This design was run with modified .lib files in place of the original ASAP7 PDK's. Gate delays, capacitances and power were changed (see the excerpt below), so these are not the results of the original ASAP7. The PDK's .lef, .gds and wire RC files are unchanged.

===== src/rtl/mips_fetch_stage_pkg.sv =====
// mips_fetch_stage_pkg
// Shared definitions for the MIPS-lite instruction-fetch stage:
//   - opcode constants (bits 31:26 of an instruction word)
//   - fetch FSM state enum
//   - IF/ID record layout {valid, ir, pc}, also used for the pend buffer
//   - is_halt() helper used wherever a fetched word is classified
package mips_fetch_stage_pkg;

    localparam logic [5:0] OP_RTYPE = 6'd0;
    localparam logic [5:0] OP_BEQ   = 6'd4;
    localparam logic [5:0] OP_BZ    = 6'd5;
    localparam logic [5:0] OP_ADDI  = 6'd8;
    localparam logic [5:0] OP_JR    = 6'd16;
    localparam logic [5:0] OP_HALT  = 6'd17;
    localparam logic [5:0] OP_LW    = 6'd35;
    localparam logic [5:0] OP_SW    = 6'd43;

    typedef enum logic [1:0] {
        ST_FETCH  = 2'd0,
        ST_DRAIN  = 2'd1,
        ST_HOLD   = 2'd2,
        ST_HALTED = 2'd3
    } fetch_state_e;

    typedef struct packed {
        logic        valid;
        logic [31:0] ir;
        logic [31:0] pc;
    } ifid_t;

    function automatic logic is_halt(input logic [5:0] opcode);
        return opcode == OP_HALT;
    endfunction

endpackage


===== src/rtl/mips_fetch_stage_if.sv =====
// mips_fetch_stage_if
// Instruction-memory bus between the fetch stage (master) and the
// byte-addressed instruction memory (slave).
//   imem_req   master->slave  fetch request
//   imem_addr  master->slave  word-aligned byte address
//   imem_ack   slave->master  read data valid this cycle
//   imem_rdata slave->master  big-endian word, byte[addr] on bits 31:24
//
// Handshake: the master raises imem_req and holds imem_req/imem_addr stable
// until a cycle in which imem_ack=1; that cycle completes the transfer and
// imem_rdata is valid in it. imem_ack may come in the same cycle the request
// first appears (zero-wait). imem_ack is only meaningful while imem_req=1.
// On reset the master may drop imem_req before the ack; the memory must
// simply forget that request.
interface mips_fetch_stage_if #(
    parameter int MEM_ADDR_W = 12
) ();
    logic                  imem_req;
    logic [MEM_ADDR_W-1:0] imem_addr;
    logic                  imem_ack;
    logic [31:0]           imem_rdata;

    modport master (output imem_req, output imem_addr,
                    input  imem_ack, input  imem_rdata);
    modport slave  (input  imem_req, input  imem_addr,
                    output imem_ack, output imem_rdata);
endinterface


===== src/rtl/mips_fetch_stage_pend_buffer.sv =====
// fetch_pend_buffer
// One-entry skid buffer holding a fetched {ir, pc} while decode stalls.
//   clk, reset  clock, synchronous active-high reset (empties the entry)
//   load_i      capture ir_i/pc_i and mark the entry valid
//   clear_i     empty the entry (wins over load_i)
//   ir_i, pc_i  word and its PC to capture
//   pend_o      current entry {valid, ir, pc}
module fetch_pend_buffer
    import mips_fetch_stage_pkg::*;
(
    input  logic        clk,
    input  logic        reset,
    input  logic        load_i,
    input  logic        clear_i,
    input  logic [31:0] ir_i,
    input  logic [31:0] pc_i,
    output ifid_t       pend_o
);

    ifid_t pend_q, pend_d;

    always_comb begin
        pend_d = pend_q;
        if (clear_i) begin
            pend_d.valid = 1'b0;
        end else if (load_i) begin
            pend_d.valid = 1'b1;
            pend_d.ir    = ir_i;
            pend_d.pc    = pc_i;
        end
    end

    always_ff @(posedge clk) begin
        if (reset) begin
            pend_q <= '0;
        end else begin
            pend_q <= pend_d;
        end
    end

    assign pend_o = pend_q;

endmodule


===== src/rtl/mips_fetch_stage.sv =====
// mips_fetch_stage
// Instruction fetch for the MIPS-lite pipeline. Owns the PC, fetches words
// over the imem bus, fills the IF/ID register, parks one word in a pend
// buffer during a decode stall, follows execute redirects and stops after
// a HALT opcode.
// Ports:
//   clk, reset          clock, synchronous active-high reset
//   imem                instruction-memory bus (master side)
//   stall_i             decode load-use stall, holds a valid IF/ID
//   redirect_i          taken branch / JR from execute
//   redirect_pc_i       redirect target (bits 1:0 forced to 00)
//   ifid_valid_o/ir/pc  IF/ID register contents
//   fetch_halted_o      HALT fetched, no further requests
//   state_o             current fetch FSM state (debug)
// Build option MIPS_FETCH_STATS_EN adds fetch_count_o and redirect_count_o,
// saturating 32-bit counters of accepted words and redirect cycles.
module mips_fetch_stage
    import mips_fetch_stage_pkg::*;
#(
    parameter logic [31:0] PC_RESET   = 32'd0,
    parameter int          MEM_ADDR_W = 12
) (
    input  logic               clk,
    input  logic               reset,
    mips_fetch_stage_if.master imem,
    input  logic               stall_i,
    input  logic               redirect_i,
    input  logic [31:0]        redirect_pc_i,
    output logic               ifid_valid_o,
    output logic [31:0]        ifid_ir_o,
    output logic [31:0]        ifid_pc_o,
    output logic               fetch_halted_o,
    output fetch_state_e       state_o
`ifdef MIPS_FETCH_STATS_EN
    ,
    output logic [31:0]        fetch_count_o,
    output logic [31:0]        redirect_count_o
`endif
);

    fetch_state_e state_q, state_d;
    logic [31:0]  pc_q, pc_d;
    // Redirect target parked while DRAIN finishes the old request; pc_q keeps
    // the old address so imem_addr stays stable until the ack.
    logic [31:0]  tgt_q, tgt_d;
    ifid_t        ifid_q, ifid_d;
    ifid_t        pend;
    logic         pend_load, pend_clear;
    logic         req;
    logic [31:0]  redirect_tgt;

    assign redirect_tgt = {redirect_pc_i[31:2], 2'b00};
    // Gated by reset so the request drops immediately when reset asserts.
    assign req = ((state_q == ST_FETCH) || (state_q == ST_DRAIN)) && !reset;

    assign imem.imem_req  = req;
    assign imem.imem_addr = pc_q[MEM_ADDR_W-1:0];

    always_comb begin
        state_d    = state_q;
        pc_d       = pc_q;
        tgt_d      = tgt_q;
        ifid_d     = ifid_q;
        pend_load  = 1'b0;
        pend_clear = 1'b0;

        // IF/ID holds only while stalled with a live instruction; otherwise
        // it becomes a bubble unless something below loads it.
        if (!stall_i || !ifid_q.valid) begin
            ifid_d.valid = 1'b0;
        end

        if (redirect_i) begin
            ifid_d.valid = 1'b0;
            pend_clear   = 1'b1;
            if (req && !imem.imem_ack) begin
                state_d = ST_DRAIN;
                tgt_d   = redirect_tgt;
            end else begin
                state_d = ST_FETCH;
                pc_d    = redirect_tgt;
            end
        end else begin
            case (state_q)
                ST_FETCH: begin
                    if (imem.imem_ack) begin
                        pc_d = pc_q + 32'd4;
                        if (!stall_i || !ifid_q.valid) begin
                            ifid_d.valid = 1'b1;
                            ifid_d.ir    = imem.imem_rdata;
                            ifid_d.pc    = pc_q;
                            state_d = is_halt(imem.imem_rdata[31:26]) ? ST_HALTED : ST_FETCH;
                        end else begin
                            pend_load = 1'b1;
                            state_d   = ST_HOLD;
                        end
                    end
                end
                ST_DRAIN: begin
                    if (imem.imem_ack) begin
                        state_d = ST_FETCH;
                        pc_d    = tgt_q;
                    end
                end
                ST_HOLD: begin
                    if (!stall_i) begin
                        ifid_d     = pend;
                        pend_clear = 1'b1;
                        state_d    = is_halt(pend.ir[31:26]) ? ST_HALTED : ST_FETCH;
                    end
                end
                default: begin
                    // ST_HALTED: only redirect (above) or reset leaves.
                end
            endcase
        end
    end

    always_ff @(posedge clk) begin
        if (reset) begin
            state_q <= ST_FETCH;
            pc_q    <= PC_RESET;
            tgt_q   <= PC_RESET;
            ifid_q  <= '0;
        end else begin
            state_q <= state_d;
            pc_q    <= pc_d;
            tgt_q   <= tgt_d;
            ifid_q  <= ifid_d;
        end
    end

    fetch_pend_buffer u_pend (
        .clk     (clk),
        .reset   (reset),
        .load_i  (pend_load),
        .clear_i (pend_clear),
        .ir_i    (imem.imem_rdata),
        .pc_i    (pc_q),
        .pend_o  (pend)
    );

    assign ifid_valid_o   = ifid_q.valid;
    assign ifid_ir_o      = ifid_q.ir;
    assign ifid_pc_o      = ifid_q.pc;
    assign fetch_halted_o = (state_q == ST_HALTED);
    assign state_o        = state_q;

`ifdef MIPS_FETCH_STATS_EN
    logic [31:0] fetch_count_q, fetch_count_d;
    logic [31:0] redirect_count_q, redirect_count_d;
    logic        accept;

    // A word counts when acked in FETCH and not thrown away by a redirect.
    assign accept = (state_q == ST_FETCH) && req && imem.imem_ack && !redirect_i;

    always_comb begin
        fetch_count_d    = fetch_count_q;
        redirect_count_d = redirect_count_q;
        if (accept && (fetch_count_q != 32'hFFFF_FFFF)) begin
            fetch_count_d = fetch_count_q + 32'd1;
        end
        if (redirect_i && (redirect_count_q != 32'hFFFF_FFFF)) begin
            redirect_count_d = redirect_count_q + 32'd1;
        end
    end

    always_ff @(posedge clk) begin
        if (reset) begin
            fetch_count_q    <= '0;
            redirect_count_q <= '0;
        end else begin
            fetch_count_q    <= fetch_count_d;
            redirect_count_q <= redirect_count_d;
        end
    end

    assign fetch_count_o    = fetch_count_q;
    assign redirect_count_o = redirect_count_q;
`endif

endmodule


===== src/flat_wrapper.sv =====
// flat-port wrapper written by rule: the top's interface ports become plain ports
module mips_fetch_stage_flat import mips_fetch_stage_pkg::*;
#(
    parameter logic [31:0] PC_RESET   = 32'd0,
    parameter int          MEM_ADDR_W = 12
)
  (clk, reset, stall_i, redirect_i, redirect_pc_i, ifid_valid_o, ifid_ir_o, ifid_pc_o, fetch_halted_o, state_o, imem_imem_req, imem_imem_addr, imem_imem_ack, imem_imem_rdata);
  mips_fetch_stage_if #(.MEM_ADDR_W(MEM_ADDR_W)) imem_i ();
  input  logic clk;
  input  logic reset;
  input  logic stall_i;
  input  logic redirect_i;
  input  logic [31:0] redirect_pc_i;
  output logic ifid_valid_o;
  output logic [31:0] ifid_ir_o;
  output logic [31:0] ifid_pc_o;
  output logic fetch_halted_o;
  output fetch_state_e state_o;
  output wire logic [$bits(imem_i.imem_req)-1:0] imem_imem_req;
  output wire logic [$bits(imem_i.imem_addr)-1:0] imem_imem_addr;
  input wire logic [$bits(imem_i.imem_ack)-1:0] imem_imem_ack;
  input wire logic [$bits(imem_i.imem_rdata)-1:0] imem_imem_rdata;
  assign imem_imem_req = imem_i.imem_req;
  assign imem_imem_addr = imem_i.imem_addr;
  assign imem_i.imem_ack = imem_imem_ack;
  assign imem_i.imem_rdata = imem_imem_rdata;
  mips_fetch_stage #(.PC_RESET(PC_RESET), .MEM_ADDR_W(MEM_ADDR_W)) u_core (.clk(clk), .reset(reset), .imem(imem_i), .stall_i(stall_i), .redirect_i(redirect_i), .redirect_pc_i(redirect_pc_i), .ifid_valid_o(ifid_valid_o), .ifid_ir_o(ifid_ir_o), .ifid_pc_o(ifid_pc_o), .fetch_halted_o(fetch_halted_o), .state_o(state_o));
endmodule

===== config.mk =====
export PLATFORM = asap7
export DESIGN_NAME = mips_fetch_stage_flat
export DESIGN_NICKNAME = d
export VERILOG_FILES = /design/src/rtl/mips_fetch_stage_pkg.sv /design/src/rtl/mips_fetch_stage_if.sv /design/src/rtl/mips_fetch_stage_pend_buffer.sv /design/src/rtl/mips_fetch_stage.sv /design/src/flat_wrapper.sv
export SDC_FILE = /design/constraint.sdc
export NUM_CORES = 1
export LEC_CHECK = 0
export BUFFER_PORTS_ARGS = -buffer_cell BUFx2_ASAP7_75t_R
export CAP_MARGIN = 5
export CELL_PAD_IN_SITES_DETAIL_PLACEMENT = 0
export CELL_PAD_IN_SITES_GLOBAL_PLACEMENT = 1
export CORE_MARGIN = 1
export CORE_UTILIZATION = 40
export CORNER = TC
export CTS_CLUSTER_DIAMETER = 30
export CTS_CLUSTER_SIZE = 28
export DETAILED_ROUTE_END_ITERATION = 7
export PLACE_DENSITY = 0.83
export REMOVE_ABC_BUFFERS = 1
export SYNTH_ARGS = -nofsm -noshare
export SYNTH_HDL_FRONTEND = slang
export SYNTH_HIERARCHICAL = 1
export SYNTH_MINIMUM_KEEP_SIZE = 0
export SYNTH_SLANG_ARGS = --single-unit
export TC_NLDM_LIB_FILES = /design/modified/asap7sc7p5t_AO_RVT_TT_nldm_211120.lib /design/modified/asap7sc7p5t_INVBUF_RVT_TT_nldm_220122.lib /design/modified/asap7sc7p5t_OA_RVT_TT_nldm_211120.lib /design/modified/asap7sc7p5t_SIMPLE_RVT_TT_nldm_211120.lib /design/modified/asap7sc7p5t_SEQ_RVT_TT_nldm_220123.lib

===== constraint.sdc =====
# times in ps, capacitances in fF
create_clock -name clk -period 316 [get_ports clk]
set_input_delay 63.2 -clock clk [delete_from_list [all_inputs] [get_ports clk]]
set_output_delay 63.2 -clock clk [all_outputs]
set_load 3 [all_outputs]

===== asap7_excerpts/config.mk =====
# Some lines of asap7/config.mk
# The design's config.mk overrides what is set with ?=.
export DONT_USE_CELLS          = *x1p*_ASAP7* *xp*_ASAP7*
export DONT_USE_CELLS          += SDF* ICG*
export IO_PLACER_H             ?= M4
export IO_PLACER_V             ?= M5
export PLACE_DENSITY ?= 0.60
export MIN_ROUTING_LAYER       ?= M2
export MIN_CLK_ROUTING_LAYER   ?= M4
export MAX_ROUTING_LAYER       ?= M7

===== asap7_excerpts/tech.lef =====
# Some lines of asap7/lef/asap7_tech_1x_201209.lef
LAYER M2
  TYPE ROUTING ;
  DIRECTION HORIZONTAL ;
  WIDTH 0.018 ;
  PITCH 0.045 0.036 ;
END M2
LAYER M3
  TYPE ROUTING ;
  DIRECTION VERTICAL ;
  PITCH 0.036 ;
  WIDTH 0.018 ;
END M3
LAYER M4
  TYPE ROUTING ;
  DIRECTION HORIZONTAL ;
  PITCH 0.048 ;
  WIDTH 0.024 ;
END M4
LAYER M5
  TYPE ROUTING ;
  DIRECTION VERTICAL ;
  PITCH 0.048 ;
  WIDTH 0.024 ;
END M5
LAYER M6
  TYPE ROUTING ;
  DIRECTION HORIZONTAL ;
  PITCH 0.064 ;
  WIDTH 0.032 ;
END M6
LAYER M7
  TYPE ROUTING ;
  DIRECTION VERTICAL ;
  PITCH 0.064 ;
  WIDTH 0.032 ;
  TYPE ROUTING ;
  DIRECTION VERTICAL ;
END M7
# Some lines of asap7/lef/asap7sc7p5t_28_R_1x_220121a.lef
SITE asap7sc7p5t
  CLASS CORE ;
  SIZE 0.054 BY 0.270 ;
END asap7sc7p5t

===== asap7_excerpts/setRC.tcl =====
# Some lines of asap7/setRC.tcl
# Resistance in kohm and capacitance in fF, per um of wire. Final timing uses extracted values instead.
set_layer_rc -layer M2 -resistance 4.62311E-02 -capacitance 1.84542E-01
set_layer_rc -layer M3 -resistance 3.63251E-02 -capacitance 1.53955E-01
set_layer_rc -layer M4 -resistance 2.03083E-02 -capacitance 1.89434E-01
set_layer_rc -layer M5 -resistance 1.93005E-02 -capacitance 1.71593E-01
set_layer_rc -layer M6 -resistance 1.18619E-02 -capacitance 1.76146E-01
set_layer_rc -layer M7 -resistance 1.25311E-02 -capacitance 1.47030E-01
set_wire_rc -signal -resistance 3.23151E-02 -capacitance 1.73323E-01
set_wire_rc -clock -resistance 5.13971E-02 -capacitance 1.44549E-01

===== asap7_excerpts/modified/cells.lib =====
/* Modified .lib (not the original ASAP7 values) */
/* An excerpt, not the whole library; the values are the modified ones that the flow read. It holds,
   for a selection of cell families, the type with the most instances after synthesis (run 1). It
   also covers part of the worst setup path after synthesis (run 1). Some of that path's arcs have
   their delay table, with only the index points near the path's slews and loads. Of an arc's
   conditions, only those that set its delay on the path are kept. Further tables are examples, with
   their first few index points only. Units and nominal conditions, the same in each file, are given
   once. Other cells, attributes and tables are omitted. */
/* /design/modified/asap7sc7p5t_AO_RVT_TT_nldm_211120.lib (modified) */
library (asap7sc7p5t_AO_RVT_TT_nldm_211120) {
  delay_model : table_lookup;
  capacitive_load_unit (1,ff);
  leakage_power_unit : "1pW";
  time_unit : "1ps";
  voltage_unit : "1V";
  nom_voltage : 0.7;
  lu_table_template (delay_template_7x7_x1) {
    variable_1 : input_net_transition;
    variable_2 : total_output_net_capacitance;
  }
  cell (AO221x1_ASAP7_75t_R) {
    area : 0.1458;
    leakage_power () {
      value : 100.981;
    }
    pin (Y) {
      direction : output;
      function : "(A1 * A2) + (B1 * B2) + (C)";
      max_capacitance : 46.08;
      timing () {
        related_pin : "A1";
        timing_sense : positive_unate;
        timing_type : combinational;
        cell_rise (delay_template_7x7_x1) {
          index_1 ("5, 10, 20");
          index_2 ("0.72, 1.44");
          values ( \
            "15.745, 18.0849", \
            "16.6309, 18.9688", \
            "18.6373, 20.9806" \
          );
        }
      }
    }
    pin (A1) {
      direction : input;
      capacitance : 0.396404;
    }
    pin (A2) {
      direction : input;
      capacitance : 0.367589;
    }
    pin (B1) {
      direction : input;
      capacitance : 0.434982;
    }
    pin (B2) {
      direction : input;
      capacitance : 0.407361;
    }
    pin (C) {
      direction : input;
      capacitance : 0.404593;
    }
  }
}
/* /design/modified/asap7sc7p5t_INVBUF_RVT_TT_nldm_220122.lib (modified) */
library (asap7sc7p5t_INVBUF_RVT_TT_nldm_211120) {
  lu_table_template (delay_template_7x7_x1) {
    variable_1 : input_net_transition;
    variable_2 : total_output_net_capacitance;
  }
  power_lut_template (power_template_7x7_x1) {
    variable_1 : input_transition_time;
    variable_2 : total_output_net_capacitance;
  }
  cell (BUFx2_ASAP7_75t_R) {
    area : 0.0729;
    leakage_power () {
      value : 178.718;
    }
    pin (Y) {
      direction : output;
      function : "A";
      max_capacitance : 92.16;
      internal_power () {
        related_pin : "A";
        rise_power (power_template_7x7_x1) {
          index_1 ("5, 10, 20");
          index_2 ("1.44, 2.88");
          values ( \
            "0.255476, 0.267693", \
            "0.250118, 0.26132", \
            "0.238965, 0.246116" \
          );
        }
      }
    }
    pin (A) {
      direction : input;
      capacitance : 0.45948;
    }
  }
  cell (BUFx6f_ASAP7_75t_R) {
    area : 0.1458;
    pin (Y) {
      direction : output;
      function : "A";
      max_capacitance : 184.32;
      timing () {
        related_pin : "A";
        timing_sense : positive_unate;
        timing_type : combinational;
        cell_fall (delay_template_7x7_x1) {
          index_1 ("5, 10, 20");
          index_2 ("2.88, 5.76");
          values ( \
            "12.5261, 14.3024", \
            "13.9718, 15.7496", \
            "16.7957, 18.5483" \
          );
        }
      }
    }
    pin (A) {
      direction : input;
      capacitance : 1.03447;
    }
  }
  cell (INVx1_ASAP7_75t_R) {
    area : 0.04374;
    leakage_power () {
      value : 92.5974;
    }
    pin (Y) {
      direction : output;
      function : "!A";
      max_capacitance : 46.08;
      timing () {
        related_pin : "A";
        timing_sense : negative_unate;
        timing_type : combinational;
        cell_rise (delay_template_7x7_x1) {
          index_1 ("5, 10, 20");
          index_2 ("0.72, 1.44, 2.88");
          values ( \
            "5.04222, 7.18411, 11.3701", \
            "6.35053, 8.47961, 12.6384", \
            "8.46304, 11.1461, 15.4502" \
          );
        }
      }
    }
    pin (A) {
      direction : input;
      capacitance : 0.458747;
    }
  }
}
/* /design/modified/asap7sc7p5t_OA_RVT_TT_nldm_211120.lib (modified) */
library (asap7sc7p5t_OA_RVT_TT_nldm_211120) {
  lu_table_template (delay_template_7x7_x1) {
    variable_1 : input_net_transition;
    variable_2 : total_output_net_capacitance;
  }
  power_lut_template (power_template_7x7_x1) {
    variable_1 : input_transition_time;
    variable_2 : total_output_net_capacitance;
  }
  cell (OA211x2_ASAP7_75t_R) {
    area : 0.11664;
    leakage_power () {
      value : 139.432;
    }
    pin (Y) {
      direction : output;
      function : "(A1 * B * C) + (A2 * B * C)";
      max_capacitance : 92.16;
      timing () {
        related_pin : "B";
        timing_sense : positive_unate;
        timing_type : combinational;
        when : "(A1 * A2 * C)";
        cell_fall (delay_template_7x7_x1) {
          index_1 ("10, 20");
          index_2 ("1.44, 2.88");
          values ( \
            "19.8911, 22.0742", \
            "21.6733, 23.8459" \
          );
        }
      }
      internal_power () {
        related_pin : "C";
        when : "(!A1 * A2 * B)";
        rise_power (power_template_7x7_x1) {
          index_1 ("5, 10");
          index_2 ("1.44, 2.88, 5.76");
          values ( \
            "0.229888, 0.237439, 0.247087", \
            "0.22748, 0.235202, 0.245512" \
          );
        }
      }
    }
    pin (A1) {
      direction : input;
      capacitance : 0.449045;
    }
    pin (A2) {
      direction : input;
      capacitance : 0.475555;
    }
    pin (B) {
      direction : input;
      capacitance : 0.362307;
    }
    pin (C) {
      direction : input;
      capacitance : 0.372098;
    }
  }
}
/* /design/modified/asap7sc7p5t_SIMPLE_RVT_TT_nldm_211120.lib (modified) */
library (asap7sc7p5t_SIMPLE_RVT_TT_nldm_211120) {
  lu_table_template (delay_template_7x7_x1) {
    variable_1 : input_net_transition;
    variable_2 : total_output_net_capacitance;
  }
  cell (AND3x1_ASAP7_75t_R) {
    area : 0.08748;
    leakage_power () {
      value : 97.7372;
    }
    pin (Y) {
      direction : output;
      function : "(A * B * C)";
      max_capacitance : 46.08;
    }
    pin (A) {
      direction : input;
      capacitance : 0.383341;
    }
    pin (B) {
      direction : input;
      capacitance : 0.35946;
    }
    pin (C) {
      direction : input;
      capacitance : 0.358988;
    }
  }
  cell (AND4x1_ASAP7_75t_R) {
    area : 0.10206;
    pin (Y) {
      direction : output;
      function : "(A * B * C * D)";
      max_capacitance : 46.08;
      timing () {
        related_pin : "B";
        timing_sense : positive_unate;
        timing_type : combinational;
        cell_fall (delay_template_7x7_x1) {
          index_1 ("10, 20, 40");
          index_2 ("0.72, 1.44, 2.88");
          values ( \
            "9.79966, 11.3854, 14.2749", \
            "11.8215, 13.408, 16.2897", \
            "14.8905, 16.5382, 19.5006" \
          );
        }
      }
    }
    pin (A) {
      direction : input;
      capacitance : 0.386503;
    }
    pin (B) {
      direction : input;
      capacitance : 0.359139;
    }
    pin (C) {
      direction : input;
      capacitance : 0.357048;
    }
    pin (D) {
      direction : input;
      capacitance : 0.369056;
    }
  }
  cell (NAND2x1_ASAP7_75t_R) {
    area : 0.08748;
    leakage_power () {
      value : 78.4625;
    }
    pin (Y) {
      direction : output;
      function : "(!A) + (!B)";
      max_capacitance : 46.08;
      timing () {
        related_pin : "A";
        timing_sense : negative_unate;
        timing_type : combinational;
        cell_rise (delay_template_7x7_x1) {
          index_1 ("5, 10");
          index_2 ("0.72, 1.44");
          values ( \
            "8.30168, 10.673", \
            "9.674, 12.1232" \
          );
        }
      }
    }
    pin (A) {
      direction : input;
      capacitance : 0.70303;
    }
    pin (B) {
      direction : input;
      capacitance : 0.703135;
    }
  }
  cell (NOR2x1_ASAP7_75t_R) {
    area : 0.08748;
    leakage_power () {
      value : 115.709;
    }
    pin (Y) {
      direction : output;
      function : "(!A * !B)";
      max_capacitance : 46.08;
      timing () {
        related_pin : "A";
        timing_sense : negative_unate;
        timing_type : combinational;
        cell_rise (delay_template_7x7_x1) {
          index_1 ("5, 10, 20");
          index_2 ("0.72, 1.44");
          values ( \
            "6.45732, 8.40936", \
            "7.50346, 9.4709", \
            "9.16443, 11.3537" \
          );
        }
      }
    }
    pin (A) {
      direction : input;
      capacitance : 0.670911;
    }
    pin (B) {
      direction : input;
      capacitance : 0.681511;
    }
  }
  cell (OR3x1_ASAP7_75t_R) {
    area : 0.08748;
    leakage_power () {
      value : 113.604;
    }
    pin (Y) {
      direction : output;
      function : "(A) + (B) + (C)";
      max_capacitance : 46.08;
    }
    pin (A) {
      direction : input;
      capacitance : 0.538273;
    }
    pin (B) {
      direction : input;
      capacitance : 0.503286;
    }
    pin (C) {
      direction : input;
      capacitance : 0.503547;
    }
  }
  cell (OR3x2_ASAP7_75t_R) {
    area : 0.10206;
    pin (Y) {
      direction : output;
      function : "(A) + (B) + (C)";
      max_capacitance : 92.16;
      timing () {
        related_pin : "A";
        timing_sense : positive_unate;
        timing_type : combinational;
        cell_fall (delay_template_7x7_x1) {
          index_1 ("5, 10, 20");
          index_2 ("2.88, 5.76, 11.52");
          values ( \
            "37.5969, 44.3461, 55.5796", \
            "38.6685, 45.4233, 56.6791", \
            "41.3117, 48.0709, 59.3493" \
          );
        }
      }
    }
    pin (A) {
      direction : input;
      capacitance : 0.538229;
    }
    pin (B) {
      direction : input;
      capacitance : 0.501512;
    }
    pin (C) {
      direction : input;
      capacitance : 0.528228;
    }
  }
  cell (TIELOx1_ASAP7_75t_R) {
    area : 0.04374;
    leakage_power () {
      value : 2.64894;
    }
    pin (L) {
      direction : output;
      function : "0";
    }
  }
  cell (XNOR2x2_ASAP7_75t_R) {
    area : 0.16038;
    leakage_power () {
      value : 326.421;
    }
    pin (Y) {
      direction : output;
      function : "(A * B) + (!A * !B)";
      max_capacitance : 92.16;
      timing () {
        related_pin : "A";
        timing_sense : positive_unate;
        timing_type : combinational;
        when : "B";
        cell_rise (delay_template_7x7_x1) {
          index_1 ("5, 10");
          index_2 ("1.44, 2.88");
          values ( \
            "14.0768, 16.4524", \
            "14.819, 17.1943" \
          );
        }
      }
    }
    pin (A) {
      direction : input;
      capacitance : 0.924022;
    }
    pin (B) {
      direction : input;
      capacitance : 0.893331;
    }
  }
}
/* /design/modified/asap7sc7p5t_SEQ_RVT_TT_nldm_220123.lib (modified) */
library (asap7sc7p5t_SEQ_RVT_TT_nldm_220123) {
  lu_table_template (delay_template_7x7) {
    variable_1 : input_net_transition;
    variable_2 : total_output_net_capacitance;
  }
  power_lut_template (passive_power_template_7x1) {
    variable_1 : input_transition_time;
  }
  cell (DFFHQNx1_ASAP7_75t_R) {
    area : 0.2916;
    leakage_power () {
      value : 236.629;
    }
    pin (QN) {
      direction : output;
      function : "IQN";
      max_capacitance : 46.08;
      timing () {
        related_pin : "CLK";
        timing_sense : non_unate;
        timing_type : rising_edge;
        cell_fall (delay_template_7x7) {
          index_1 ("5, 10");
          index_2 ("1.44, 2.88");
          values ( \
            "33.4152, 38.9036", \
            "34.5619, 40.0508" \
          );
        }
      }
    }
    pin (CLK) {
      direction : input;
      capacitance : 0.403526;
      internal_power () {
        when : "(!D * !QN)";
        fall_power (passive_power_template_7x1) {
          index_1 ("5, 10, 20");
          values ( \
            "0.751726, 0.747231, 0.739503" \
          );
        }
      }
    }
    pin (D) {
      direction : input;
      capacitance : 0.474999;
    }
    ff (IQN,IQNN) {
      clocked_on : "CLK";
      next_state : "!D";
    }
  }
}

The following results are with the modified .lib, not the original.
Word-level counts from Yosys, hierarchy flattened
Cells that the tools add are included.
{"block": "word_totals", "wordCells": 69, "reg_bits": 194, "out_inout_bits": 81, "in_bits": 69}
{"block": "op_classes", "bitwise_logic": 2, "eq_ne": 12, "add_sub_neg": 1, "reduce_logical": 19, "mux": 26}
{"cell": "65-bit two-way mux", "count": 3}
{"cell": "65-bit case mux with 2 select lines", "count": 1}
{"cell": "32-bit two-way mux", "count": 4}
{"cell": "32-bit case mux with 2 select lines", "count": 1}
{"cell": "32-bit by 3-bit adder with 32-bit output, second input constant", "count": 1}
{"cell": "2-bit two-way mux", "count": 7}
{"cell": "6-bit by 5-bit equality test with 1-bit output, second input constant", "count": 2}
{"cell": "1-bit two-way mux", "count": 9}
{"cell": "3-bit != test, second input constant", "count": 3}
{"cell": "2-bit != test, second input constant", "count": 4}
{"cell": "4-bit AND reduction", "count": 2}
{"cell": "2-bit case mux with 3 select lines", "count": 1}
{"cell": "5-bit AND reduction", "count": 1}
{"cell": "2-bit equality test, second input constant", "count": 2}
{"cell": "1-bit zero test", "count": 4}
{"cell": "2-bit AND reduction", "count": 2}
{"cell": "4-bit nonzero test", "count": 1}
{"cell": "2-bit OR reduction", "count": 2}
{"cell": "3-bit nonzero test", "count": 1}
{"cell": "2-bit by 1-bit equality test with 1-bit output, second input constant", "count": 1}
{"cell": "1-bit logical AND", "count": 2}
{"cell": "2-bit zero test", "count": 1}
{"cell": "1-bit logical OR", "count": 2}
{"cell": "1-bit NOT", "count": 2}
{"cell": "2-bit nonzero test", "count": 1}

Depth between registers and ports, before layout
Gate-level depths: netlist (run 1).
{"block": "logic_depth", "ltp_word": 7, "ltp_mapped": 10, "ltp_nobuf": 7}

Cells and area by module
The synthesis (run 1) kept the hierarchy.
{"mod": "mips_fetch_stage", "cells_each": 874, "n_inst": 1, "seq_area_each_um2": 37.033, "area_per_inst_um2": 105.399}
{"mod": "fetch_pend_buffer", "cells_each": 354, "n_inst": 1, "seq_area_each_um2": 18.954, "area_per_inst_um2": 46.248}

Worst setup path before layout (run 1)
No wires, ideal clock.
{"block": "synth_timing", "kind": "flip-flop to flip-flop", "startpoint": "register u_core.pc_q[5]", "endpoint": "register u_core.pc_q[26]", "path_buffers": 2, "synth_period_minus_slack_ps": 257.2, "stages_incl_launch_ff": 9, "setup_slack_ps": 58.8, "setup_ps": 3.0, "arrival_ps": 254.3, "required_time_ps": 313.0, "path_cell_list": "DFFHQNx1 > OR5x1 > BUFx3 > OR3x2 > OR3x1 > OA211x2 > OR4x1 > AND4x1 > BUFx6f"}
{"block": "synth_between", "elab_chain_len": 4}
{"element": "from (decl)", "line_no": "mips_fetch_stage.sv:42", "text": "logic [31:0] pc_q, pc_d;"}
{"element": "from (signal assigned)", "line_no": "mips_fetch_stage.sv:127", "text": "pc_q <= pc_d;"}
{"element": "32-bit by 3-bit adder with 32-bit output", "line_no": "mips_fetch_stage.sv:87", "text": "pc_d = pc_q + 32'd4;"}
{"element": "32-bit two-way mux", "line_no": "mips_fetch_stage.sv:86", "text": "if (imem.imem_ack) begin"}
{"element": "32-bit case mux with 2 select lines", "line_no": "mips_fetch_stage.sv:84", "text": "case (state_q)"}
{"element": "32-bit two-way mux", "line_no": "mips_fetch_stage.sv:73", "text": "if (redirect_i) begin"}
Every way passes these cells. The select of a mux whose other input is x is not followed.
A chain may end at the register's enable or synchronous reset.

Worst setup path in the final report (run 1)
{"block": "layout_timing", "startpoint": "register u_core.pc_q[3]", "endpoint": "register u_core.pc_q[29]"}
Same word-level chain as after synthesis.

Cells and area after synthesis (run 1), for the excerpt's cell types
{"cell": "BUFx2", "count": 206, "total_area_um2": 15.017}
{"cell": "DFFHQNx1", "count": 192, "total_area_um2": 55.987}
{"cell": "INVx1", "count": 183, "total_area_um2": 8.004}
{"cell": "OA211x2", "count": 172, "total_area_um2": 20.062}
{"cell": "OR3x1", "count": 94, "total_area_um2": 8.223}
{"cell": "AO221x1", "count": 72, "total_area_um2": 10.498}
{"cell": "BUFx6f", "count": 57, "total_area_um2": 8.311}
{"cell": "NAND2x1", "count": 45, "total_area_um2": 3.937}
{"cell": "AND3x1", "count": 16, "total_area_um2": 1.400}
{"cell": "NOR2x1", "count": 15, "total_area_um2": 1.312}
{"cell": "XNOR2x2", "count": 9, "total_area_um2": 1.443}
{"cell": "AND4x1", "count": 6, "total_area_um2": 0.612}
{"cell": "OR3x2", "count": 1, "total_area_um2": 0.102}
{"cell": "TIELOx1", "count": 1, "total_area_um2": 0.044}
{"cell": "other types (19)", "count": 159, "total_area_um2": 16.694}
{"cell": "all cells", "count": 1228, "total_area_um2": 151.647}

Slew, load and delay along the worst setup path after synthesis (run 1)
No wires, ideal clock.
{"block": "synth_launch", "kind": "flip-flop to flip-flop", "launch_clk_at_ps": 0.0}
{"cell": "DFFHQNx1", "pins": "CLK -> QN", "edges": "rise -> fall", "input_transition_ps": 0.0, "fanout": 4, "load_cap_fF": 1.96, "cell_delay_ps": 34.3, "out_arrival_ps": 34.3}
{"cell": "OR5x1", "pins": "D -> Y", "edges": "fall -> fall", "input_transition_ps": 18.9, "fanout": 1, "load_cap_fF": 0.54, "cell_delay_ps": 47.4, "out_arrival_ps": 81.7}
{"cell": "BUFx3", "pins": "A -> Y", "edges": "fall -> fall", "input_transition_ps": 15.1, "fanout": 8, "load_cap_fF": 4.56, "cell_delay_ps": 19.5, "out_arrival_ps": 101.1}
{"cell": "OR3x2", "pins": "A -> Y", "edges": "fall -> fall", "input_transition_ps": 11.8, "fanout": 7, "load_cap_fF": 4.56, "cell_delay_ps": 43.1, "out_arrival_ps": 144.2}
{"cell": "OR3x1", "pins": "A -> Y", "edges": "fall -> fall", "input_transition_ps": 25.7, "fanout": 2, "load_cap_fF": 1.06, "cell_delay_ps": 33.6, "out_arrival_ps": 177.8}
{"cell": "OA211x2", "pins": "B -> Y", "edges": "fall -> fall", "input_transition_ps": 14.7, "fanout": 1, "load_cap_fF": 0.50, "cell_delay_ps": 19.3, "out_arrival_ps": 197.1}
{"cell": "OR4x1", "pins": "C -> Y", "edges": "fall -> fall", "input_transition_ps": 6.7, "fanout": 1, "load_cap_fF": 0.35, "cell_delay_ps": 34.9, "out_arrival_ps": 232.0}
{"cell": "AND4x1", "pins": "B -> Y", "edges": "fall -> fall", "input_transition_ps": 11.7, "fanout": 1, "load_cap_fF": 1.03, "cell_delay_ps": 10.8, "out_arrival_ps": 242.9}
{"cell": "BUFx6f", "pins": "A -> Y", "edges": "fall -> fall", "input_transition_ps": 6.2, "fanout": 1, "load_cap_fF": 0.47, "cell_delay_ps": 11.4, "out_arrival_ps": 254.3}
{"block": "synth_path_end", "arrival_ps": 254.3, "required_time_ps": 313.0, "setup_slack_ps": 58.8}

The following results are with the modified .lib, not the original.
==> results of run 1 <==
[registers in the layout (all words and copies together) (netlist names)]
signal and cells:
u_core/ifid_ir_o 32, u_core/ifid_pc_o 32, u_core/ifid_valid_o 1, u_core/pc_q 30
u_core/state_o 2, u_core/tgt_q 30, u_core/u_pend/pend_o 65
[layout make-up]
| class | instances | area [um^2] | share of cell area [%] |
|---|---|---|---|
| inverter | 184 | 8.09 | 5.42 |
| tie | 4 | 0.175 | 0.117 |
| clock inverter | 10 | 1.62 | 1.08 |
| multi-input combinational | 569 | 62.5 | 41.9 |
| tap | 142 | 4.14 | 2.77 |
| timing repair buffer | 164 | 12.6 | 8.47 |
| sequential | 192 | 56.0 | 37.5 |
| clock buffer | 21 | 4.13 | 2.76 |
[kinds of logic after synthesis]
logic type	Yosys count
other	1
buffers and inverters	466
AND/OR/NAND/NOR	225
AO/OA/AOI/OAI	334
XOR/XNOR	10
flip-flops	192
[power breakdown]
part,leakage (nW),switching (W),internal [W]
clock network,10.2,0.000247,0.000407
logic,88.7,0.000128,0.000139
registers,44.0,0.0000191,0.00101
[through the flow]
stage / std cells / setup TNS [ps] / utilization [%]
floorplan: 949 / -4667 / -
global placement: 1255 / 0 / 38.5
detailed placement: 1255 / 0 / 38.5
CTS: 1286 / 0 / 40.1
global route: 1286 / 0 / 40.1
finish: 1286 / 0 / 40.1
[placed cells by master, fill, tap and decap left out, types with 12 or more instances in the layout]
master | Yosys | final
OR4x1 | 19 | 19
OAI21x1 | 17 | 17
NOR2x1 | 15 | 15
AND3x1 | 16 | 16
AND2x2 | 12 | 12
OA211x2 | 172 | 172
BUFx10 | 0 | 16
OA21x2 | 21 | 21
BUFx3 | 19 | 12
AO21x1 | 27 | 27
NAND2x1 | 45 | 45
OR3x1 | 94 | 94
BUFx2 | 206 | 145
AO221x1 | 72 | 72
DFFHQNx1 | 192 | 192
INVx1 | 183 | 182
[metal layers]
metal  global-route usage, %  up-vias  share of wire [%]
M5                      2.65        2                3.9
M7                         0        -                  0
M6                         0        0                  0
M1                         -     3892                  -
M2                      19.6     5516                 40
M4                      2.24      112                9.3
M3                      16.0      673                 47
[critical path, delay by kind of cell (launching register included)]
kind,cells,cell delay (ps)
flops,1,42
compound gates,2,25
simple gates,4,183
[worst max path at each step]
| stage | endpoint | depth (start not counted) |
|---|---|---|
| 2_1_floorplan | u_core/state_o[0] | 5 |
| 3_3_place_gp | u_core/pc_q[29] | 6 |
| 3_5_place_dp | u_core/pc_q[29] | 6 |
| 4_1_cts | u_core/pc_q[29] | 6 |
| 5_1_grt | u_core/pc_q[29] | 6 |
| 6_report | u_core/pc_q[29] | 6 |
==> flow_summary_export.csv, run 1 <==
group,metric,value,unit
timing,worst_pin_slew,152,ps
global_route,grt_pass1_wl,4890,um
cts,cts_hold_buf,0,
synthesis,yosys.area.top_type,"DFFHQNx1",
critical_path,worstSetupEndpointType,"flip-flop",
routing,wl_per_cell,2.52,um
critical_path,worst_r2r_path_depth,6,
placement,placed_cell_area,144,um^2
routing,wl_m2,1280,um
synthesis,synthCells,1228,
timing,setup_ws,53.7,ps
layout,drive_above_1_share,37.2,%
synthesis,synth_comb_area_leader,"compound AO/OA/AOI/OAI gates",
pwr,p_per_area,13100,nW/um^2
timing,layout_min_cycle_time,262,ps
synthesis,ys_warn_count,34,
synthesis,ys_types,33,
timing,post-route-period-util,83.0,%
floorplanning,start_util,40.7,%
routing,dr.pass1.iters,4,
global_route,track_usage,8.27,%
critical_path,required,368,ps
run,maxCapViolations,0,
critical_path,reg2reg_slack,54,ps
floorplanning,fp-row-count,71,
timing,holdWs,18.8,ps
global_route,grt_pass1_vias,8908,
synthesis,yosysTopAreaCellShare,36.9,%
cts,cts_tree,"done",
synthesis,synthSimpleGateAreaFrac,13.4,%
placement,place_congestion,0.547,
critical_path,max_stage_delay,57,ps
floorplanning,dieWidth,21.5,um
synthesis,synth_commonest_cells,"BUFx2 (206), DFFHQNx1 (192), INVx1 (183), OA211x2 (172), OR3x1 (94)",
synthesis,synthArstFlopShare,0,%
routing,wl_m4,300,um
placement,port_buffers,145,
critical_path,r2r-end,"u_core/pc_q[29]",
critical_path,startpoint,"u_core/pc_q[3]",
routing,wirelength,3240,um
synthesis,synth_seq_cells,192,
cts,clock-root-buffer,"BUFx4",
pwr,ir_worst_vdd,4.95,mV
floorplanning,ios,150,
routing,route.detailed.drc,0,
pwr,power,0.00195,W
routing,wl_m3,1520,um
timing,hold_violations,0,
placement,dpl.hpwl,2110,um
synthesis,synth_flop_cell,"DFFHQNx1",
synthesis,ys_seq_area_share,36.9,%
critical_path,rr_startpoint,"u_core/pc_q[3]",
placement,place_ws,55.9,ps
synthesis,synth.avg_cell_area,0.123,um^2
cts,cts_max_path_buffers,2,
floorplanning,dieArea,461,um^2
layout,n_fill_cell,1847,
routing,drt_iter0_markers,360,
floorplanning,core,373,um^2
timing,final_max_slew_viol_count,0,
hold_path,min_delay_worst_endpoint,"u_core/tgt_q[16]",
routing,dr_total_vias,10195,
synthesis,synth_most_common_cell,"BUFx2",
hold_path,hold_depth,2,
global_route,grt_max_degree,118,
layout,final_area,149,um^2
critical_path,worstPathMaxFanout,11,
cts,h-tree-depth,4,
hold_path,hold_class,"in -> reg",
cts,cts_resized,0,
synthesis,synth_fa_ha_area_share,0,%
critical_path,worstSetupPathType,"reg -> reg",
cts,cts_buffers,17,
global_route,grt_overflow,0,
cts,cts.sinks,192,
cts,postCtsSetupBuffers,0,
hold_path,worstHoldStart,"redirect_pc_i[16]",
critical_path,crit_slowest_cell,"OR5x1",
timing,rsz0062_at_grt,"false",
floorplanning,dieHeight,21.5,um
timing,setup_violations,0,
layout,diodes,0,
routing,drt-vias-per-instance,7.93,
critical_path,worst_setup_path_start_kind,"flip-flop",
timing,relSlewSlack,52.5,%
cts,clk_pin_slew,16,ps
synthesis,synth_compound_area_share,26.8,%
cts,clk_latency,63,ps
critical_path,cp.arrival,315,ps
synthesis,netlist_area,152,um^2
timing,max_freq,3.81,GHz
routing,antenna_left,0,
pwr,leakagePower,143,nW
layout,area_growth,-1.53,%
critical_path,crit_path_cell_trace,"OR5x1 -> OR2x2 -> OR4x1 -> OA21x2 -> OR3x1 -> AOI211x1",
synthesis,synthTopCellsByArea,"DFFHQNx1 (37%), OA211x2 (13%), BUFx2 (9.9%), AO221x1 (6.9%), BUFx6f (5.5%)",
layout,fin_nets,1201,
synthesis,yosys.area_share.xor_xnor,1.06,%
outcome,status,"complete, no violations",
timing,finClkSkew,4.45,ps
Note: power is estimated with default switching activity, not from simulation.
==> run 2: changes to the inputs <==
--- a/config.mk
+++ b/config.mk
@@ -5,6 +5,7 @@
 export SDC_FILE = /design/constraint.sdc
 export NUM_CORES = 1
 export LEC_CHECK = 0
+export ABC_AREA = 1
 export BUFFER_PORTS_ARGS = -buffer_cell BUFx2_ASAP7_75t_R
 export CAP_MARGIN = 5
 export CELL_PAD_IN_SITES_DETAIL_PLACEMENT = 0
==> constraint.sdc (replaced) <==
# times in ps, capacitances in fF
create_clock -name clk -period 245 [get_ports clk]
set_input_delay 49 -clock clk [delete_from_list [all_inputs] [get_ports clk]]
set_output_delay 49 -clock clk [all_outputs]
set_load 3 [all_outputs]
The following results are with the modified .lib, not the original.
==> run 2 against run 1 <==
  * Sequential power is 28% higher
  * Area after synthesis is 12% higher
  * Synthesized cell count increased by 17%
  * Via count increased by 14%
  * Global-route usage up 0.28 points
  * Die area rose by 11%
  * Hold slack worse by 15 ps
  * Flip-flop and latch count stayed put
==> flow_summary_export.csv, run 2 <==
group,metric,value,unit
outcome,status,"complete, no violations",
synthesis,synth_most_common_cell,"INVx1",
pwr,pwr-share-clk,34.2,%
synthesis,synth_flop_cell,"DFFHQNx1",
timing,final_max_slew_viol_count,0,
layout,fin_nets,1561,
layout,layout_common_cells,"INVx1 (239), DFFHQNx1 (192), OA21x2 (161), BUFx2 (145), OAI21x1 (96)",
critical_path,r2r-end,"u_core/ifid_pc_o[19]",
synthesis,synthCells,1438,
hold_path,hold_depth,3,
synthesis,synth.avg_cell_area,0.118,um^2
synthesis,yosys.area.top_type,"DFFHQNx1",
floorplanning,dieHeight,22.6,um
critical_path,reg2reg_slack,47,ps
cts,cts_tree,"done",
global_route,grt_overflow,0,
routing,drt_iter0_markers,216,
pwr,p_switching,0.000538,W
critical_path,required,196,ps
routing,wl_m3,1740,um
critical_path,cp.arrival,159,ps
placement,place_congestion,0.566,
layout,final_area,179,um^2
floorplanning,dieArea,511,um^2
pwr,ir_worst_vdd,5.88,mV
pwr,leakagePower,189,nW
cts,clk_pin_slew,13,ps
cts,cts_hold_buf,0,
timing,layout_min_cycle_time,208,ps
critical_path,critPathTopFamily,"flip-flops",
placement,placed_cell_area,173,um^2
timing,setup_violations,0,
placement,place_ws,30.4,ps
hold_path,hold_class,"in -> reg",
placement,dpl.hpwl,2500,um
global_route,grt_pass1_wl,5590,um
cts,clk_latency,65,ps
critical_path,worstPathMaxFanout,9,
floorplanning,fp-row-count,76,
timing,hold_violations,0,
layout,largest_reg_flops,65,
timing,setup_ws,37.1,ps
layout,area_growth,5.45,%
global_route,track_usage,8.55,%
pwr,seq_power_share,50.5,%
critical_path,path_buf_inv,2,
layout,drive_above_1_share,37.1,%
critical_path,worstSetupEndpointType,"output pin",
pwr,p_comb_share,15.3,%
timing,finClkSkew,4.21,ps
cts,cts_max_path_buffers,2,
synthesis,ys_seq_area_share,32.9,%
routing,wl_m2,1460,um
synthesis,yosysTopAreaCellShare,32.9,%
pwr,p_sw_share,20.6,%
placement,port_buffers,145,
timing,relSlewSlack,65.8,%
critical_path,max_stage_delay,58,ps
routing,wl_per_cell,2.15,um
cts,cts.sinks,192,
timing,post-route-period-util,84.8,%
run,maxCapViolations,0,
critical_path,worstSetupPathType,"reg -> out",
layout,final_common_cell,"INVx1",
timing,max_freq,4.81,GHz
layout,diodes,0,
critical_path,worst_setup_path_start_kind,"flip-flop",
synthesis,netlist_area,170,um^2
cts,h-tree-depth,4,
global_route,grt_pass1_vias,10858,
routing,highest_layer,"M5",
routing,dr_total_vias,11602,
floorplanning,dieWidth,22.6,um
timing,worst_pin_slew,109,ps
critical_path,rr_startpoint,"u_core/state_o[1]",
routing,route.detailed.drc,0,
synthesis,synthArstFlopShare,0,%
critical_path,crit_path_cell_trace,"INVx8 -> NOR2x2 -> BUFx2",
synthesis,ys_warn_count,34,
hold_path,min_delay_worst_endpoint,"u_core/pc_q[3]",
cts,clock-root-buffer,"BUFx4",
synthesis,synth_commonest_cells,"INVx1 (238), DFFHQNx1 (192), OA21x2 (161), OAI21x1 (96), NAND2x1 (91)",
critical_path,crit_slowest_cell,"DFFHQNx1",
placement,placedCellCount,1625,
routing,wl_m4,266,um
routing,wirelength,3570,um
hold_path,worstHoldStart,"redirect_pc_i[3]",
timing,holdWs,4.28,ps
synthesis,synth_seq_cells,192,
cts,cts_resized,0,
floorplanning,start_util,40.3,%
critical_path,worst_r2r_path_depth,5,
synthesis,ys_types,31,
timing,tns,0,ps
routing,antenna_left,0,
global_route,grt_max_degree,101,
synthesis,synthTopCellsByArea,"DFFHQNx1 (33%), OA21x2 (9.7%), OAI21x1 (6.6%), INVx1 (6.1%), NOR2x2 (5.3%)",
floorplanning,core,422,um^2
cts,postCtsSetupBuffers,0,
floorplanning,ios,150,
pwr,p_per_area,14600,nW/um^2
routing,dr.pass1.iters,4,
timing,rsz0062_at_grt,"false",
cts,cts_buffers,17,
layout,layout.cells.non_filler,1657,
pwr,power.internal,0.00208,W
routing,drt-vias-per-instance,7.00,
[run 2: cell types whose count changed after synthesis, sizes merged, moves of 21 or more]
cell / change
AND3: +71
AO21: +21
AO221: -71
AO32: +56
AOI21: +33
BUF: -138
INV: +121
NAND2: +46
NOR2: +120
OA21: +140
OA211: -144
OAI21: +79
OR3: -95
[run 2: per-layer routing]
metal | vias up | track usage, %
M4 | 102 | 2.44
M5 | 0 | 2.04
M2 | 6287 | 19.6
M6 | 0 | 0
M3 | 531 | 17.5
M7 | - | 0
M1 | 4682 | -
[run 2: worst reg2reg max path: cells and delay by family, from the launching register on]
family	cells	stage delay, ps
AO/OA/AOI/OAI	3	68
buffers and inverters	2	67
flip-flops	1	55
[run 2: metrics by stage]
stage                     power, W  utilization (%)
after detailed placement   0.00176             41.0
after global placement     0.00176             41.0
after CTS                  0.00263             42.5
final                      0.00262             42.5
after floorplan            0.00163                -
after global routing       0.00268             42.5
[run 2: kinds of logic (layout without fill, tap and decap cells)]
kind of cell	after synthesis	count (layout)	share of synthesized area, %
AO/OA/AOI/OAI	438	438	28.1
XOR/XNOR	9	9	0.849
buffers and inverters	449	513	17.5
flip-flops	192	192	32.9
other	1	4	0.0257
AND/OR/NAND/NOR	349	349	20.6
[run 2: worst max-delay path by stage]
| stage | end | startpoint | depth (start not counted) |
|---|---|---|---|
| global route | imem_imem_req | u_core/state_o[1] | 3 |
| CTS | imem_imem_req | u_core/state_o[1] | 3 |
| detailed placement | u_core/ifid_pc_o[22] | redirect_i | 7 |
| finish | imem_imem_req | u_core/state_o[1] | 3 |
| floorplan | u_core/u_pend/pend_o[0] | u_core/state_o[1] | 6 |
| global placement | u_core/ifid_ir_o[14] | redirect_i | 7 |
[run 2: power groups by stage]
| stage | logic [W] | registers (W) | clock network, W |
|---|---|---|---|
| after floorplan | 0.000280 | 0.00135 | 0 |
| after global placement | 0.000402 | 0.00135 | 0 |
| after detailed placement | 0.000403 | 0.00136 | 0 |
| after CTS | 0.000405 | 0.00132 | 0.000907 |
| after global routing | 0.000424 | 0.00132 | 0.000934 |
| final | 0.000402 | 0.00132 | 0.000895 |
[run 2: area by class of cell]
| cell class | count | area [um^2] |
|---|---|---|
| Sequential cell | 192 | 56.0 |
| Tap cell | 152 | 4.43 |
| Clock buffer | 22 | 4.53 |
| Inverter | 305 | 14.5 |
| Fill cell | 2202 | 243 |
| Timing Repair Buffer | 176 | 14.0 |
| Clock inverter | 10 | 1.50 |
| Tie cell | 4 | 0.175 |
| Multi-Input combinational cell | 796 | 84.2 |
==> run 3: changes to the inputs <==
--- a/config.mk
+++ b/config.mk
@@ -5,7 +5,7 @@
 export SDC_FILE = /design/constraint.sdc
 export NUM_CORES = 1
 export LEC_CHECK = 0
-export ABC_AREA = 1
+export ABC_AREA = 0
 export BUFFER_PORTS_ARGS = -buffer_cell BUFx2_ASAP7_75t_R
 export CAP_MARGIN = 5
 export CELL_PAD_IN_SITES_DETAIL_PLACEMENT = 0
==> constraint.sdc (replaced) <==
# times in ps, capacitances in fF
create_clock -name clk -period 200 [get_ports clk]
set_input_delay 40 -clock clk [delete_from_list [all_inputs] [get_ports clk]]
set_output_delay 40 -clock clk [all_outputs]
set_load 3 [all_outputs]
The following results are with the modified .lib, not the original.
==> run 3 against run 2 <==
  * The flow now finishes with violations (negative setup slack)
  * Total power grew 18%
  * Clock skew grew 0.74 ps
  * Clock-buffer cell count shrank 4
  * Sequential power grew 23%
  * Largest cell class unchanged
  * Hold slack gained 4.8 ps
  * Utilization grew 0.64 points
  * Cell area shrank 10%
==> flow_summary_export.csv, run 3 (synthesized netlist as in run 1, its figures left out) <==
group,metric,value,unit
timing,setup_ws,-46.3,ps
layout,diodes,0,
routing,drt-vias-per-instance,7.63,
hold_path,hold_depth,3,
cts,cts.sinks,192,
timing,max_freq,4.06,GHz
cts,clk_pin_slew,15,ps
placement,dpl.hpwl,2430,um
cts,cts_buffers,17,
placement,port_buffers,145,
layout,layout_common_cells,"DFFHQNx1 (192), INVx1 (177), OA211x2 (172), BUFx2 (171), OR3x1 (94)",
timing,post-route-period-util,123,%
cts,clk_latency,63,ps
floorplanning,start_util,40.7,%
floorplanning,dieHeight,21.5,um
cts,cts_tree,"done",
placement,place_congestion,0.571,
timing,rsz0062_at_grt,"true",
layout,drive_above_1_share,43.8,%
layout,n_fill_cell,1841,
run,maxCapViolations,0,
floorplanning,dieWidth,21.5,um
cts,clock-root-buffer,"BUFx4",
outcome,status,"finished with violations",
placement,place_ws,-43.1,ps
timing,setup_violations,26,
routing,drt_iter0_markers,365,
global_route,track_usage,8.69,%
critical_path,worstSetupEndpointType,"flip-flop",
critical_path,worstSetupPathType,"reg -> reg",
pwr,power,0.00308,W
routing,wl_m3,1620,um
routing,antenna_left,0,
timing,tns,-611,ps
floorplanning,core,373,um^2
critical_path,worst_r2r_path_depth,6,
timing,final_max_slew_viol_count,0,
critical_path,cp.arrival,305,ps
pwr,ir_worst_vdd,7.73,mV
hold_path,hold_class,"in -> reg",
timing,relSlewSlack,58.4,%
floorplanning,ios,150,
layout,area_growth,5.93,%
floorplanning,fp-row-count,71,
outcome,violations,"negative setup slack",
pwr,p_per_area,19200,nW/um^2
timing,worst_pin_slew,133,ps
global_route,grt_pass1_vias,9806,
cts,cts_max_path_buffers,2,
global_route,grt_overflow,0,
routing,wl_per_cell,2.39,um
critical_path,worst_setup_path_start_kind,"flip-flop",
timing,hold_violations,0,
layout,final_common_cell,"DFFHQNx1",
routing,wirelength,3360,um
timing,finClkSkew,4.96,ps
cts,h-tree-depth,4,
routing,dr_total_vias,10747,
routing,wl_m4,319,um
global_route,grt_max_degree,89,
routing,dr.pass1.iters,4,
routing,wl_m2,1310,um
layout,largest_reg_flops,65,
timing,layout_min_cycle_time,246,ps
global_route,grt_pass1_wl,5140,um
pwr,leakagePower,170,nW
routing,route.detailed.drc,0,
critical_path,required,259,ps
critical_path,worstPathMaxFanout,4,
floorplanning,dieArea,461,um^2
layout,fin_nets,1324,
-- run 3: cell count changes in the layout (fill, tap and decap cells not counted), moves of 56 or more --
cell     previous run  this run
NOR2x1             73        14
AO32x1             63         7
AO221x1             1        72
AND3x1             87        16
OR3x1               0        94
OA21x2            161        21
OA211x2            28       172
OAI21x1            96        17
INVx1             239       177
NOR2x2             62         1
INVx2              64         4
BUFx3              19        86
-- run 3: report_power, final --
group          switching (W)  leakage, nW  internal [W]
Sequential         0.0000215         44.0       0.00160
Combinational       0.000224          116      0.000284
Clock               0.000392         9.51      0.000562
-- run 3: worst paths after layout --
kind,slack [ps],to,start
setup reg to reg,-46,u_core/pc_q[26],u_core/pc_q[5]
setup / recovery,-46,u_core/pc_q[26],u_core/pc_q[5]
hold / removal,9,u_core/tgt_q[27],redirect_pc_i[27]
hold reg to reg,44,u_core/ifid_ir_o[10],u_core/ifid_ir_o[10]
-- run 3: critical path: stages (launching register included) --
cell,delay [ps]
DFFHQNx1,34
OR5x1,60
OR3x2,46
OR3x1,34
OA211x2,20
OR4x1,36
AND4x1,10
-- run 3: area by class of cell --
cell class                 instances  area (um^2)  share of cell area [%]
clock buffer                      18         3.48                    2.17
clock inverter                    13         1.66                    1.03
inverter                         184         8.22                    5.12
multi-input combinational        569         62.7                    39.0
sequential                       192         56.0                    34.9
tap                              142         4.14                    2.58
tie                                4        0.175                   0.109
timing repair buffer             287         24.3                    15.1
-- run 3: stage by stage --
stage / hold slack, ps / cells / utilization, % / instance area [um^2]
floorplan: 35.5 / 949 / - / 127
global route: 3.35 / 1409 / 43.1 / 161
global placement: 43.3 / 1337 / 40.7 / 152
finish: 9.05 / 1409 / 43.1 / 161
detailed placement: 43.5 / 1337 / 40.7 / 152
CTS: 7.26 / 1407 / 43.0 / 160
-- run 3: routing by layer --
metal / track usage, % / share of wire (%) / vias to the layer above
M5: 2.45 / 3.4 / 2
M7: 0 / 0 / -
M6: 0 / 0 / 0
M2: 20.4 / 39 / 5759
M4: 2.03 / 9.5 / 114
M1: - / - / 4138
M3: 17.4 / 48 / 734
-- run 3: timing repair --
action,in CTS,in global routing
setup endpoints to repair,26,30
endpoints found under the hold margin,32,0
gates cloned,0,0
gates resized for setup,11,12
hold buffers,31,0
setup buffers,8,3
pin swaps,27,12
